==> src/rtl/keypad_cmd_enc.sv <==
// 4x4 matrix keypad scanner: synchronizes the rows, debounces presses and releases,
// and emits one cmd_valid pulse with cmd = 4*row + col per physical press.
module keypad_cmd_enc #(
  parameter int SCAN_DIV = 1000,
  parameter int DEBOUNCE = 4
) (
  input  logic       clock,
  input  logic       reset,
  input  logic [3:0] row_in,
  output logic [3:0] col_out,
  output logic [3:0] cmd,
  output logic       cmd_valid
);

  localparam int CW = $clog2(SCAN_DIV);
  localparam int DW = $clog2(DEBOUNCE + 1);
  localparam logic [CW-1:0] DWELL_LAST = CW'(SCAN_DIV - 1);
  localparam logic [DW-1:0] DEB_MAX    = DW'(DEBOUNCE);

  typedef enum logic [1:0] {SCAN, DEB_PRESS, EMIT, WAIT_REL} state_t;

  state_t        state, state_nx;
  logic [3:0]    row_m, row_s;
  logic [CW-1:0] dwell;
  logic          sample;
  logic [DW-1:0] deb_cnt, deb_nx, deb_inc;
  logic [1:0]    col;
  logic          col_adv;
  logic [3:0]    key;
  logic [3:0]    hit_key;
  logic [1:0]    hit_row;
  logic          hit;

  assign sample  = (dwell == DWELL_LAST);
  assign deb_inc = deb_cnt + DW'(1);

  // Lowest-numbered low row wins when several rows are pulled down together.
  always_comb begin
    hit     = (row_s != 4'hF);
    hit_row = 2'd0;
    if (!row_s[0])      hit_row = 2'd0;
    else if (!row_s[1]) hit_row = 2'd1;
    else if (!row_s[2]) hit_row = 2'd2;
    else if (!row_s[3]) hit_row = 2'd3;
    hit_key = {hit_row, col};
  end

  always_ff @(posedge clock or negedge reset) begin
    if (!reset) state <= SCAN;
    else        state <= state_nx;
  end

  always_comb begin
    state_nx = state;
    deb_nx   = deb_cnt;
    col_adv  = 1'b0;
    case (state)
      SCAN: begin
        if (sample) begin
          if (hit) begin
            deb_nx   = DW'(1);
            state_nx = (DEBOUNCE == 1) ? EMIT : DEB_PRESS;
          end else begin
            col_adv = 1'b1;
          end
        end
      end
      DEB_PRESS: begin
        if (sample) begin
          if (hit && (hit_key == key)) begin
            deb_nx = deb_inc;
            if (deb_inc == DEB_MAX) state_nx = EMIT;
          end else begin
            deb_nx   = '0;
            state_nx = SCAN;
            col_adv  = 1'b1;
          end
        end
      end
      EMIT: begin
        deb_nx   = '0;
        state_nx = WAIT_REL;
      end
      WAIT_REL: begin
        if (sample) begin
          if (hit) begin
            deb_nx = '0;
          end else if (deb_inc == DEB_MAX) begin
            deb_nx   = '0;
            state_nx = SCAN;
            col_adv  = 1'b1;
          end else begin
            deb_nx = deb_inc;
          end
        end
      end
      default: state_nx = SCAN;
    endcase
  end

  always_comb begin
    col_out   = ~(4'b0001 << col);
    cmd_valid = (state == EMIT);
  end

  // cmd is loaded on the edge into EMIT so it is already stable while cmd_valid is high.
  always_ff @(posedge clock or negedge reset) begin
    if (!reset) begin
      row_m   <= '1;
      row_s   <= '1;
      dwell   <= '0;
      deb_cnt <= '0;
      col     <= '0;
      key     <= '0;
      cmd     <= '0;
    end else begin
      row_m   <= row_in;
      row_s   <= row_m;
      dwell   <= (state == EMIT || sample) ? '0 : dwell + CW'(1);
      deb_cnt <= deb_nx;
      if (col_adv) col <= col + 2'd1;
      if (state == SCAN && sample && hit) key <= hit_key;
      if (state_nx == EMIT && state != EMIT) cmd <= hit_key;
    end
  end

endmodule

==> config.mk <==
export PLATFORM = ihp-sg13g2
export DESIGN_NAME = keypad_cmd_enc
export DESIGN_NICKNAME = d
export VERILOG_FILES = /design/src/rtl/keypad_cmd_enc.sv
export SDC_FILE = /design/constraint.sdc
export NUM_CORES = 1
export LEC_CHECK = 0
export BUFFER_PORTS_ARGS = -buffer_cell sg13g2_buf_4
export CORE_MARGIN = 18
export CORE_UTILIZATION = 57
export DETAILED_ROUTE_END_ITERATION = 16
export PLACE_DENSITY = 0.8
export SYNTH_ARGS = -nofsm -noshare
export SYNTH_HDL_FRONTEND = slang
export SYNTH_SLANG_ARGS = --single-unit
==> constraint.sdc <==
create_clock -name clock -period 1.2 [get_ports clock]
set_input_delay 0.24 -clock clock [delete_from_list [all_inputs] [get_ports clock]]
set_output_delay 0.24 -clock clock [all_outputs]
set_load 0.05 [all_outputs]
# [Word-level counts from Yosys, hierarchy flattened]
# Cells that the tools add are included.
[word_totals] romBits=0 latch_bits=0 mem_bits_rw=0 input_bits=6 register_bits=33 out_inout_bits=9 mem_count=0
[op_classes] eq_ne=13 n_mux=30 addsub=3 bitwise=1 div_mod_pow=0 n_reduce_logical=7 order_cmp=0 n_shift=1 mul=0
[op_table] op="$mux W2" n=12
[op_table] op="$mux W3" n=7
[op_table] op="$pmux W3 S4" n=1
[op_table] op="$add A10 B1 Y10 const B" n=1
[op_table] op="$eq A10 B10 Y1 const B" n=1
[op_table] op="$mux W10" n=1
[op_table] op="$ne A2 B2 Y1 const B" n=5
[op_table] op="$pmux W2 S4" n=1
[op_table] op="$mux W1" n=7
[op_table] op="$eq A2 B2 Y1 const B" n=3
[op_table] op="$eq A4 B4 Y1" n=1
[op_table] op="$logic_and A1 B1 Y1" n=4
[op_table] op="$ne A4 B4 Y1 const B" n=1
[op_table] op="$not A4 Y4" n=1
[op_table] op="$reduce_and A4 Y1" n=1
[op_table] op="$shl A1 B2 Y4 const A" n=1
[op_table] op="$add A3 B1 Y3 const B" n=1
[op_table] op="$eq A3 B3 Y1 const B" n=1
[op_table] op="$pmux W1 S3" n=1
[op_table] op="$add A2 B1 Y2 const B" n=1
[op_table] op="$eq A2 B1 Y1 const B" n=1
[op_table] op="$logic_not A2 Y1" n=1
[op_table] op="$logic_or A1 B1 Y1" n=1

# [Depth between registers and ports, before layout]
# Gate-level depths: netlist of run 1.
[logic_depth] word_depth=11 depth_mapped=7

# [Worst setup path after synthesis of run 1]
# OpenSTA, ideal clock, no wires.
[synth_timing] kind="register to register" startpoint="register state[1]" endpoint="register deb_cnt[2]" setup_time_ps=121 period_less_slack_ps=1281 t_required_ps=1079 path_buffers=1 stages_incl_launch_ff=7 slack_ps=-81 t_arrival_ps=1159 cell_sequence="dfrbpq_1 > inv_1 > nor2_1 > nand2b_1 > buf_2 > nand4_1 > nand3_1"
[synth_via] elab_cells_between_ends=10 classes_between="eq/ne: 7; mux: 1; reduce/logical: 2"
[synth_rtl] item="start, declared" line="22" source="state_t state, state_nx;"
[synth_rtl] item="start signal, assigned" line="50" source="else state <= state_nx;"
[synth_rtl] item="$eq A2 B2 Y1"
[synth_rtl] item="named net cmd_valid" line="12" source="output logic cmd_valid"
[synth_rtl] item="$pmux W3 S4" line="57" source="case (state)"
[synth_rtl] item="end signal, assigned" line="120" source="deb_cnt <= deb_nx;"
[synth_rtl] item="end, declared" line="26" source="logic [DW-1:0] deb_cnt, deb_nx, deb_inc;"
# The timed path passes the listed nets, and every way through them passes these cells.
# A chain may end at the register's enable or synchronous reset.

# [Worst setup path after layout of run 1]
[layout_timing] startpoint="register key[3]" endpoint="register cmd[1]"
[layout_via] elab_chain_cells=7
[layout_lines] item="start, declared" line="29" source="logic [3:0] key;"
[layout_lines] item="start signal, assigned" line="122" source="if (state == SCAN && sample && hit) key <= hit_key;"
[layout_lines] item="$eq A4 B4 Y1" line="70" source="if (hit && (hit_key == key)) begin"
[layout_lines] item="$logic_and A1 B1 Y1" line="70"
[layout_lines] item="$mux W2" line="70"
[layout_lines] item="$mux W2" line="69" source="if (sample) begin"
[layout_lines] item="$pmux W2 S4" line="57"
[layout_lines] item="$eq A2 B2 Y1" line="123" source="if (state_nx == EMIT && state != EMIT) cmd <= hit_key;"
[layout_lines] item="$logic_and A1 B1 Y1" line="123"
[layout_lines] item="end signal, assigned" line="123"
[layout_lines] item="end, declared" line="11" source="output logic [3:0] cmd,"
# Every way passes these cells.

==> flow_summary.ini, run 1 <==
[grt]
antenna_found_initial = 0
grt_overflow = 0
globalRouteTotalUtil_pct = 5.899
grt_max_degree = 9
grt_pass1_vias = 1150
grt_pass1_wl_um = 6926

[final_layout]
antenna_cells = 0
area_growth_pct = 18.11
fin_nets = 196
utilization_pct = 69.98
drive_above_1_share_pct = 24.10
layout.cells.most_common_list = dfrbpq_1, buf_4, nor2_1, inv_1, buf_1
final_common_cell = dfrbpq_1
layoutNonFillerInstCount = 195
stdcell_area_mm2 = 0.003337

[floorplan]
start_util_pct = 59.25
die_width_um = 106.4
io_pins = 15
rows = 18
die_h_um = 106.4
taps = 0
core_area_mm2 = 0.004768
die_area_mm2 = 0.01132

[clocking]
clock_sinks = 33
clock_latency_ns = 0.22
htree_levels = 3
tritoncts = done
cts_root_buffer = buf_4
clkTransAtPathRegs_ns = 0.04
cts_buffer_depth = 2
numCtsBuffers = 9

[worst_setup_path]
worstPathRequired_ns = 1.30
critPathCaptureType = register
path_class = register to register
r2r_end = cmd[1]
r2r_cells = 6
crit_arrival_ns = 1.26
path_max_fanout = 5
regToRegStartpoint = key[3]
worst_setup_path_start_kind = register
regToRegSetupSlack_ns = 0.04

[pwr]
switching_share_pct = 14.12
ir_drop_v = 0.007577
p_seq_share_pct = 71.4
power.leakage_nw = 112.2
p_switching_uw = 294.1
p_int_mw = 1.789
pwr-share-clk_pct = 26.7
powerDensity_mw_per_mm2 = 624.3
combPwrFrac_pct = 1.8

[place]
io_buffers = 14
dpl_cell_area_mm2 = 0.003086
dp.cells = 174
place_congestion = 0.4708
dp_hpwl_um = 3164
place_ws_ns = -0.003228

[yosys]
synthesis.nets = 155
syn_area_per_cell_um2 = 18.96
yosysWarnings = 1
synth-seq-cells = 33
synthCells = 149
netlist_area_mm2 = 0.002825
synth.distinct_cells = 32
yosysSeqAreaShare_pct = 57.23

[sta]
max_slew_margin_pct = 90.69
hold_viol_final = 0
tightest_slew_ns = 0.2334
finalSetupViolCount = 0
rsz0062_at_grt = true
finalCritPeriodShare_pct = 96.45
drv_fanout = 0
max_freq_mhz = 864.0
fin_skew_ns = 0.003149
holdWs_ns = 0.1411
period_needed_ns = 1.157
fin_ws_ns = 0.04254
slew_violations = 0

[route]
vias = 1199
wl_um = 4351
drcViolationCount = 0
via_per_inst = 6.149
drtIter0Drc = 112
dr.pass1.iters = 4
wire_per_inst_um = 22.31
ant_nets = 0

[job]
maxCapViolCount = 0

[run_status]
status = complete, no violations

[hold_path]
hold_path_depth = 2
hp-class = input pin to register
min-delay-start = row_in[1]
hold-path-endpoint = row_m[1]
==> cells by family after synthesis <==
logic type	share of synthesized area, %
AOI/OAI and AO/OA	5.648
xor gates and xnor gates	6.680
buffers and inverters	4.303
DFF	57.23
muxes	5.203
and+or+nand+nor	20.94
==> critical path, cell delays in order, from the launching register on <==
cell	delay, ns
dfrbpq_2	0.20
inv_1	0.04
or4_1	0.21
a221oi_1	0.20
buf_1	0.13
nand2_2	0.11
mux2_1	0.16
==> power groups by stage <==
stage	Clock [mW]	Sequential, mW	Combinational (mW)
2_1_floorplan	0	1.50	0.00969
3_3_place_gp	0	1.50	0.0363
3_5_place_dp	0	1.50	0.0375
4_1_cts	0.576	1.48	0.0376
5_1_grt	0.633	1.49	0.0423
6_report	0.557	1.49	0.0382
==> cells in the mapped netlist <==
cell | instances | area share (%)
nor2_2 | 1 | 0.39
dfrbpq_1 | 33 | 57
nand2_2 | 2 | 0.77
a221oi_1 | 1 | 0.51
and3_1 | 2 | 0.90
mux2_2 | 1 | 0.71
nor4_2 | 1 | 0.77
nor2b_1 | 6 | 1.9
a21oi_1 | 4 | 1.3
nor4_1 | 3 | 1.2
xnor2_1 | 6 | 3.1
a22oi_1 | 3 | 1.2
or4_1 | 1 | 0.51
xor2_1 | 7 | 3.6
buf_8 | 1 | 0.83
and4_1 | 1 | 0.51
nand4_1 | 4 | 1.5
nand3_1 | 3 | 0.96
buf_4 | 2 | 1.0
nor2_1 | 21 | 5.4
nand2_1 | 9 | 2.3
or4_2 | 1 | 0.58
buf_2 | 1 | 0.32
mux2_1 | 7 | 4.5
or2_2 | 1 | 0.39
nand3b_1 | 1 | 0.45
inv_1 | 11 | 2.1
and3_2 | 1 | 0.45
a21o_1 | 1 | 0.45
nand2b_1 | 2 | 0.64
nor3_1 | 4 | 1.3
o21ai_1 | 7 | 2.2
==> state kept, by name, indices dropped and copies added, names as in the netlist <==
| name | flops |
|---|---|
| row_m | 4 |
| row_s | 4 |
| cmd | 4 |
| key | 4 |
| dwell | 10 |
| state | 2 |
| deb_cnt | 3 |
| col | 2 |
==> how the worst max path moves through the flow <==
| stage | from | endpoint | slack, ns | depth (start not counted) |
|---|---|---|---|---|
| global route | row_s[3] | cmd[1] | -0.02 | 6 |
| finish | key[3] | cmd[1] | 0.04 | 6 |
| detailed placement | row_s[1] | deb_cnt[1] | -0.003 | 6 |
| global placement | row_s[1] | col[1] | 0.07 | 6 |
| floorplan | state[1] | deb_cnt[2] | 0.14 | 6 |
| CTS | state[1] | cmd_valid | 0.01 | 3 |
==> what timing repair did <==
item / CTS / global route
gates resized for setup: 0 / 14
gates cloned: 0 / 0
pin swaps: 0 / 6
setup buffers: 1 / 4
setup endpoints to repair: 1 / 16
hold buffers: 0 / 0
==> metrics by stage <==
stage / TNS, ns / power [mW]
final: 0 / 2.083
after global routing: -0.05168 / 2.163
after CTS: 0 / 2.095
after detailed placement: -0.003228 / 1.536
after global placement: 0 / 1.534
after floorplan: 0 / 1.507
==> routing by layer <==
metal   share of wire (%)  vias to the layer above  routed length (um)  global-route usage (%)
Metal5                  0                        -                   0                       0
Metal4                5.1                        0                 221                       0
Metal3                 41                       45                1801                   7.945
Metal2                 54                      536                2328                   16.78
Metal1                  -                      618                   -                       -
==> cell type report <==
type                    count  area (um2)
multi-input cells         101        1118
clock inverters             7       38.10
repair buffers             34       359.3
clock buffers               9       130.6
fillers                   201        1432
inverters                  11       59.88
flip-flops and latches     33        1631
Power figures use the tool's default switching activity.
==> inputs of run 2 (changes only) <==
--- a/config.mk
+++ b/config.mk
@@ -10,6 +10,7 @@
 export CORE_UTILIZATION = 57
 export DETAILED_ROUTE_END_ITERATION = 16
 export PLACE_DENSITY = 0.8
+export RECOVER_POWER = 100
 export SYNTH_ARGS = -nofsm -noshare
 export SYNTH_HDL_FRONTEND = slang
 export SYNTH_SLANG_ARGS = --single-unit
==> run 2 against run 1 <==
  * Utilization shrank 0.72 points
  * Sequential share of layout area grew 0.51 points
  * Critical path depth shrank 1
  * Flip-flop and latch count is the same
  * Largest cell class unchanged
  * Final area shrank 1.0%
  * Global-route usage is the same
  * Worst hold slack gained 0.050 ns
==> flow_summary.ini, run 2 (same netlist as run 1, synthesis figures left out) <==
[run_status]
status = complete, no violations

[job]
maxCapViolCount = 0

[grt]
top_usage_layer = Metal2
grt_overflow = 0
globalRouteTotalUtil_pct = 5.899
grtUsagemetal4_pct = 0
metal3_usage_pct = 7.945
grt_pass1_wl_um = 6926
grt_max_degree = 9
grt_pass1_vias = 1150
metal2_usage_pct = 16.78
antenna_found_initial = 0

[clocking]
htree_levels = 3
numCtsBuffers = 9
clock_latency_ns = 0.22
cts_root_buffer = buf_4
clkTransAtPathRegs_ns = 0.04
tritoncts = done
clock_sinks = 33
cts_buffer_depth = 2
cts_hold_buf = 0

[final_layout]
final_common_cell = dfrbpq_1
drive_above_1_share_pct = 20.00
largest_reg_flops = 10
antenna_cells = 0
largest-register = dwell
multi_input_area_mm2 = 0.001118
area_growth_pct = 16.89
layout.cells.most_common_list = dfrbpq_1, buf_1, nor2_1, inv_1, buf_4
fillerInstances = 205
register_area_mm2 = 0.001631
fin_nets = 196

[route]
drcViolationCount = 0
vias = 1193
dr.pass1.iters = 4
ant_nets = 0
drtIter0Drc = 117
via_per_inst = 6.118
wire_per_inst_um = 22.34
wl_um = 4357

[worst_setup_path]
slowest_delay_ns = 0.29
critPathCaptureType = register
worstPathCellList = or4_2, o21ai_1, a22oi_1, nor4_2, xor2_1
cp-startpoint = row_s[1]
crit_arrival_ns = 1.24
worstPathRequired_ns = 1.29
path_max_fanout = 8
path_class = register to register
slowest_stage = or4_2
worst_setup_path_start_kind = register
regToRegStartpoint = row_s[1]

[sta]
fin_setup_tns_ns = 0
max_slew_margin_pct = 90.65
holdWs_ns = 0.1906
finalSetupViolCount = 0
rsz0062_at_grt = true
drv_fanout = 0
finalCritPeriodShare_pct = 95.60
hold_viol_final = 0
max_freq_mhz = 871.7
period_needed_ns = 1.147
fin_skew_ns = 0.003180
tightest_slew_ns = 0.2345
slew_violations = 0

[pwr]
power.leakage_nw = 112.5
powerDensity_mw_per_mm2 = 629.7
ir_drop_v = 0.006675

[floorplan]
die_h_um = 106.4
start_util_pct = 59.25
die_area_mm2 = 0.01132
rows = 18
core_area_mm2 = 0.004768
die_width_um = 106.4
taps = 0
io_pins = 15

[place]
io_buffers = 14
place_congestion = 0.4708
dp_hpwl_um = 3164

[hold_path]
hp-class = register to register
min-delay-start = row_m[0]
run 2: changes by cell type in the layout (fill, tap and decap cells not counted):
cell,delta
buf_1,+4
buf_2,+1
buf_4,-9
dlygate4sd2_1,+4
run 2: timing repair:
action	CTS	global route
setup buffers	1	4
setup endpoints to repair	1	16
pin swaps	0	6
gates resized for setup	0	14
hold endpoints to repair	0	0
run 2: final timing paths:
| kind | to | slack (ns) | cells after the start |
|---|---|---|---|
| max in group asynchronous | dwell[3] | 0.62 | 2 |
| min in group asynchronous | state[0] | 0.30 | 1 |
| max reg2reg | col[1] | 0.05 | 5 |
| min reg2reg | row_s[0] | 0.19 | 0 |
| min | row_s[0] | 0.19 | 0 |
| max | col[1] | 0.05 | 5 |
run 2: critical path: cells and delay by family (launching register included):
family | cells | cell delay, ns
DFF | 1 | 0.22
and+or+nand+nor | 2 | 0.42
AOI/OAI and AO/OA | 2 | 0.26
xor gates and xnor gates | 1 | 0.12
run 2: per-stage QoR:
| step | cell area (um2) | std cells | util [%] | worst slack, ns | total power [mW] |
|---|---|---|---|---|---|
| final | 3302 | 195 | 69.25 | 0.05276 | 2.079 |
| after global routing | 3302 | 195 | 69.25 | -0.01874 | 2.160 |
| after CTS | 3262 | 191 | 68.42 | 0.01256 | 2.095 |
| after detailed placement | 3086 | 174 | 64.73 | -0.003228 | 1.536 |
| after global placement | 3086 | 174 | 64.73 | 0.07184 | 1.534 |
| after floorplan | 2829 | 149 | - | 0.1434 | 1.507 |
run 2: metal layers:
layer	wire length [um]	share of wire, %
Metal2	2382	55
Metal3	1732	40
Metal4	242	5.6
Metal5	0	0
run 2: final cells by class:
cell class / count / area share [%]
inverters: 11 / 1.813
repair buffers: 34 / 9.835
clock buffers: 9 / 3.956
multi-input cells: 101 / 33.85
flip-flops and latches: 33 / 49.40
clock inverters: 7 / 1.154
run 2: where the power goes:
part / switching [mW] / total (mW) / internal [mW]
sequential: 0.00729 / 1.49 / 1.48
clock: 0.263 / 0.555 / 0.292
combinational: 0.0218 / 0.0357 / 0.0139
==> inputs of run 3 (changes only) <==
--- a/config.mk
+++ b/config.mk
@@ -6,11 +6,13 @@
 export NUM_CORES = 1
 export LEC_CHECK = 0
 export BUFFER_PORTS_ARGS = -buffer_cell sg13g2_buf_4
-export CORE_MARGIN = 18
+export CORE_MARGIN = 17
 export CORE_UTILIZATION = 57
 export DETAILED_ROUTE_END_ITERATION = 16
+export MAX_ROUTING_LAYER = Metal4
 export PLACE_DENSITY = 0.8
 export RECOVER_POWER = 100
+export REMOVE_ABC_BUFFERS = 1
 export SYNTH_ARGS = -nofsm -noshare
 export SYNTH_HDL_FRONTEND = slang
 export SYNTH_SLANG_ARGS = --single-unit
==> run 3 against run 2 <==
  * Final area rose by 1.5%
  * Flip-flop and latch count did not move
  * Wire length rose by 3.2%
  * First-iteration DRC count rose by 36%
  * Die area fell by 3.7%
  * Worst hold slack got worse by 0.0034 ns
  * Combinational power rose by 14%
  * Non-clock buffer count rose by 8
  * Largest cell class unchanged
==> flow_summary.ini, run 3 (same netlist as run 1, synthesis figures left out) <==
[run_status]
status = complete, no violations

[floorplan]
die_area_mm2 = 0.01090
rows = 18
start_util_pct = 59.25
die_width_um = 104.4
core_area_mm2 = 0.004768
die_h_um = 104.4
io_pins = 15
taps = 0

[final_layout]
utilization_pct = 70.28
drive_above_1_share_pct = 19.21
register_area_mm2 = 0.001628
layout.cells.most_common_list = buf_1, dfrbpq_1, nor2_1, inv_1, buf_4
final_common_cell = buf_1
largest-register = dwell
stdcell_area_mm2 = 0.003351
multi_input_area_mm2 = 0.001119
layoutNonFillerInstCount = 203
fin_nets = 204
largest_reg_flops = 10
antenna_cells = 0
fillerInstances = 214
area_growth_pct = 18.63

[worst_setup_path]
worst_setup_path_start_kind = register
r2r_cells = 7
cp-startpoint = row_s[1]
r2r_end = deb_cnt[2]
critPathCaptureType = register
regToRegSetupSlack_ns = 0.02
path_class = register to register
endpoint = deb_cnt[2]
crit_arrival_ns = 1.28
worstPathRequired_ns = 1.30
path_max_fanout = 7
regToRegStartpoint = row_s[1]

[sta]
fin_skew_ns = 0.006507
period_needed_ns = 1.181
finalSetupViolCount = 0
max_freq_mhz = 847.0
hold_viol_final = 0
drv_fanout = 0
slew_violations = 0
fin_setup_tns_ns = 0
tightest_slew_ns = 0.2326
finalCritPeriodShare_pct = 98.39
rsz0062_at_grt = true
max_slew_margin_pct = 90.72

[clocking]
cts_hold_buf = 0
cts_buffer_depth = 2
cts_root_buffer = buf_4
htree_levels = 3
tritoncts = done
clock_sinks = 33
clkTransAtPathRegs_ns = 0.04
clock_latency_ns = 0.22
numCtsBuffers = 9

[place]
dp.cells = 177
place_congestion = 0.5848
dpl_cell_area_mm2 = 0.003104
io_buffers = 14
dp_hpwl_um = 3059

[route]
metal2Wirelength_um = 2413
ant_nets = 0
wl_metal4_um = 128
wire_per_inst_um = 22.15
drtIter0Drc = 159
via_per_inst = 6.030
vias = 1224
drcViolationCount = 0
metal3_length_um = 1955
dr.pass1.iters = 4
top_layer = Metal4
wl_um = 4496

[grt]
grt_pass1_vias = 1229
grt_pass1_wl_um = 7279
grt_max_degree = 9
grt_overflow = 0
globalRouteTotalUtil_pct = 8.532
antenna_found_initial = 0

[pwr]
combPwrFrac_pct = 1.9
switching_share_pct = 14.49
powerDensity_mw_per_mm2 = 623.5
p_switching_uw = 302.8
power.leakage_nw = 108.1
p_seq_share_pct = 71.1
ir_drop_v = 0.005039
p_int_mw = 1.787
pwr-share-clk_pct = 27.0

[hold_path]
hp-class = register to register

[job]
maxCapViolCount = 0
## run 3: routing by layer
layer   vias to the layer above  global-route usage [%]
Metal1                      637                       -
Metal2                      559                   15.37
Metal3                       28                   9.527
Metal4                        0                  0.3596
Metal5                        -                       -
## run 3: worst min path at each step
stage          startpoint  endpoint  slack [ns]  cells past startpoint
2_1_floorplan    row_m[0]  row_s[0]        0.18                      0
3_3_place_gp     row_m[1]  row_s[1]        0.18                      0
3_5_place_dp     row_m[1]  row_s[1]        0.18                      0
4_1_cts         row_in[1]  row_m[1]        0.13                      2
5_1_grt          row_m[0]  row_s[0]        0.19                      0
6_report         row_m[0]  row_s[0]        0.19                      0
## run 3: worst max-delay path: stages (launching register included)
cell and delay (ns):
dfrbpq_2 0.21, buf_1 0.09, nor2_1 0.07, a22oi_1 0.09
a221oi_1 0.20, buf_2 0.18, nand4_1 0.14, nand3_1 0.07
## run 3: layout make-up
class | count | share of cell area [%]
clock buffer | 9 | 3.898
timing repair buffer | 42 | 11.15
sequential | 33 | 48.57
clock inverter | 7 | 1.137
inverter | 11 | 1.841
multi-input combinational | 101 | 33.41
## run 3: what timing repair did
action	in CTS	in global routing
hold endpoints to repair	0	0
resized for setup	2	14
setup endpoints to repair	3	23
pin swaps	2	11
setup buffers	2	8
## run 3: stage by stage
step	setup WS [ns]	total power [mW]	hold WS, ns
after floorplan	-0.1077	1.507	0.1836
after global placement	0.04319	1.534	0.1840
after detailed placement	0.01340	1.536	0.1842
after CTS	0.01025	2.095	0.1339
after global routing	-0.05708	2.161	0.1887
final	0.01930	2.089	0.1873
## run 3: power by group through the flow
stage               sequential (mW)  combinational, mW  clock (mW)
floorplan                      1.50            0.00969           0
global placement               1.50             0.0364           0
detailed placement             1.50             0.0376           0
CTS                            1.48             0.0380       0.574
global route                   1.48             0.0454       0.632
finish                         1.49             0.0406       0.563
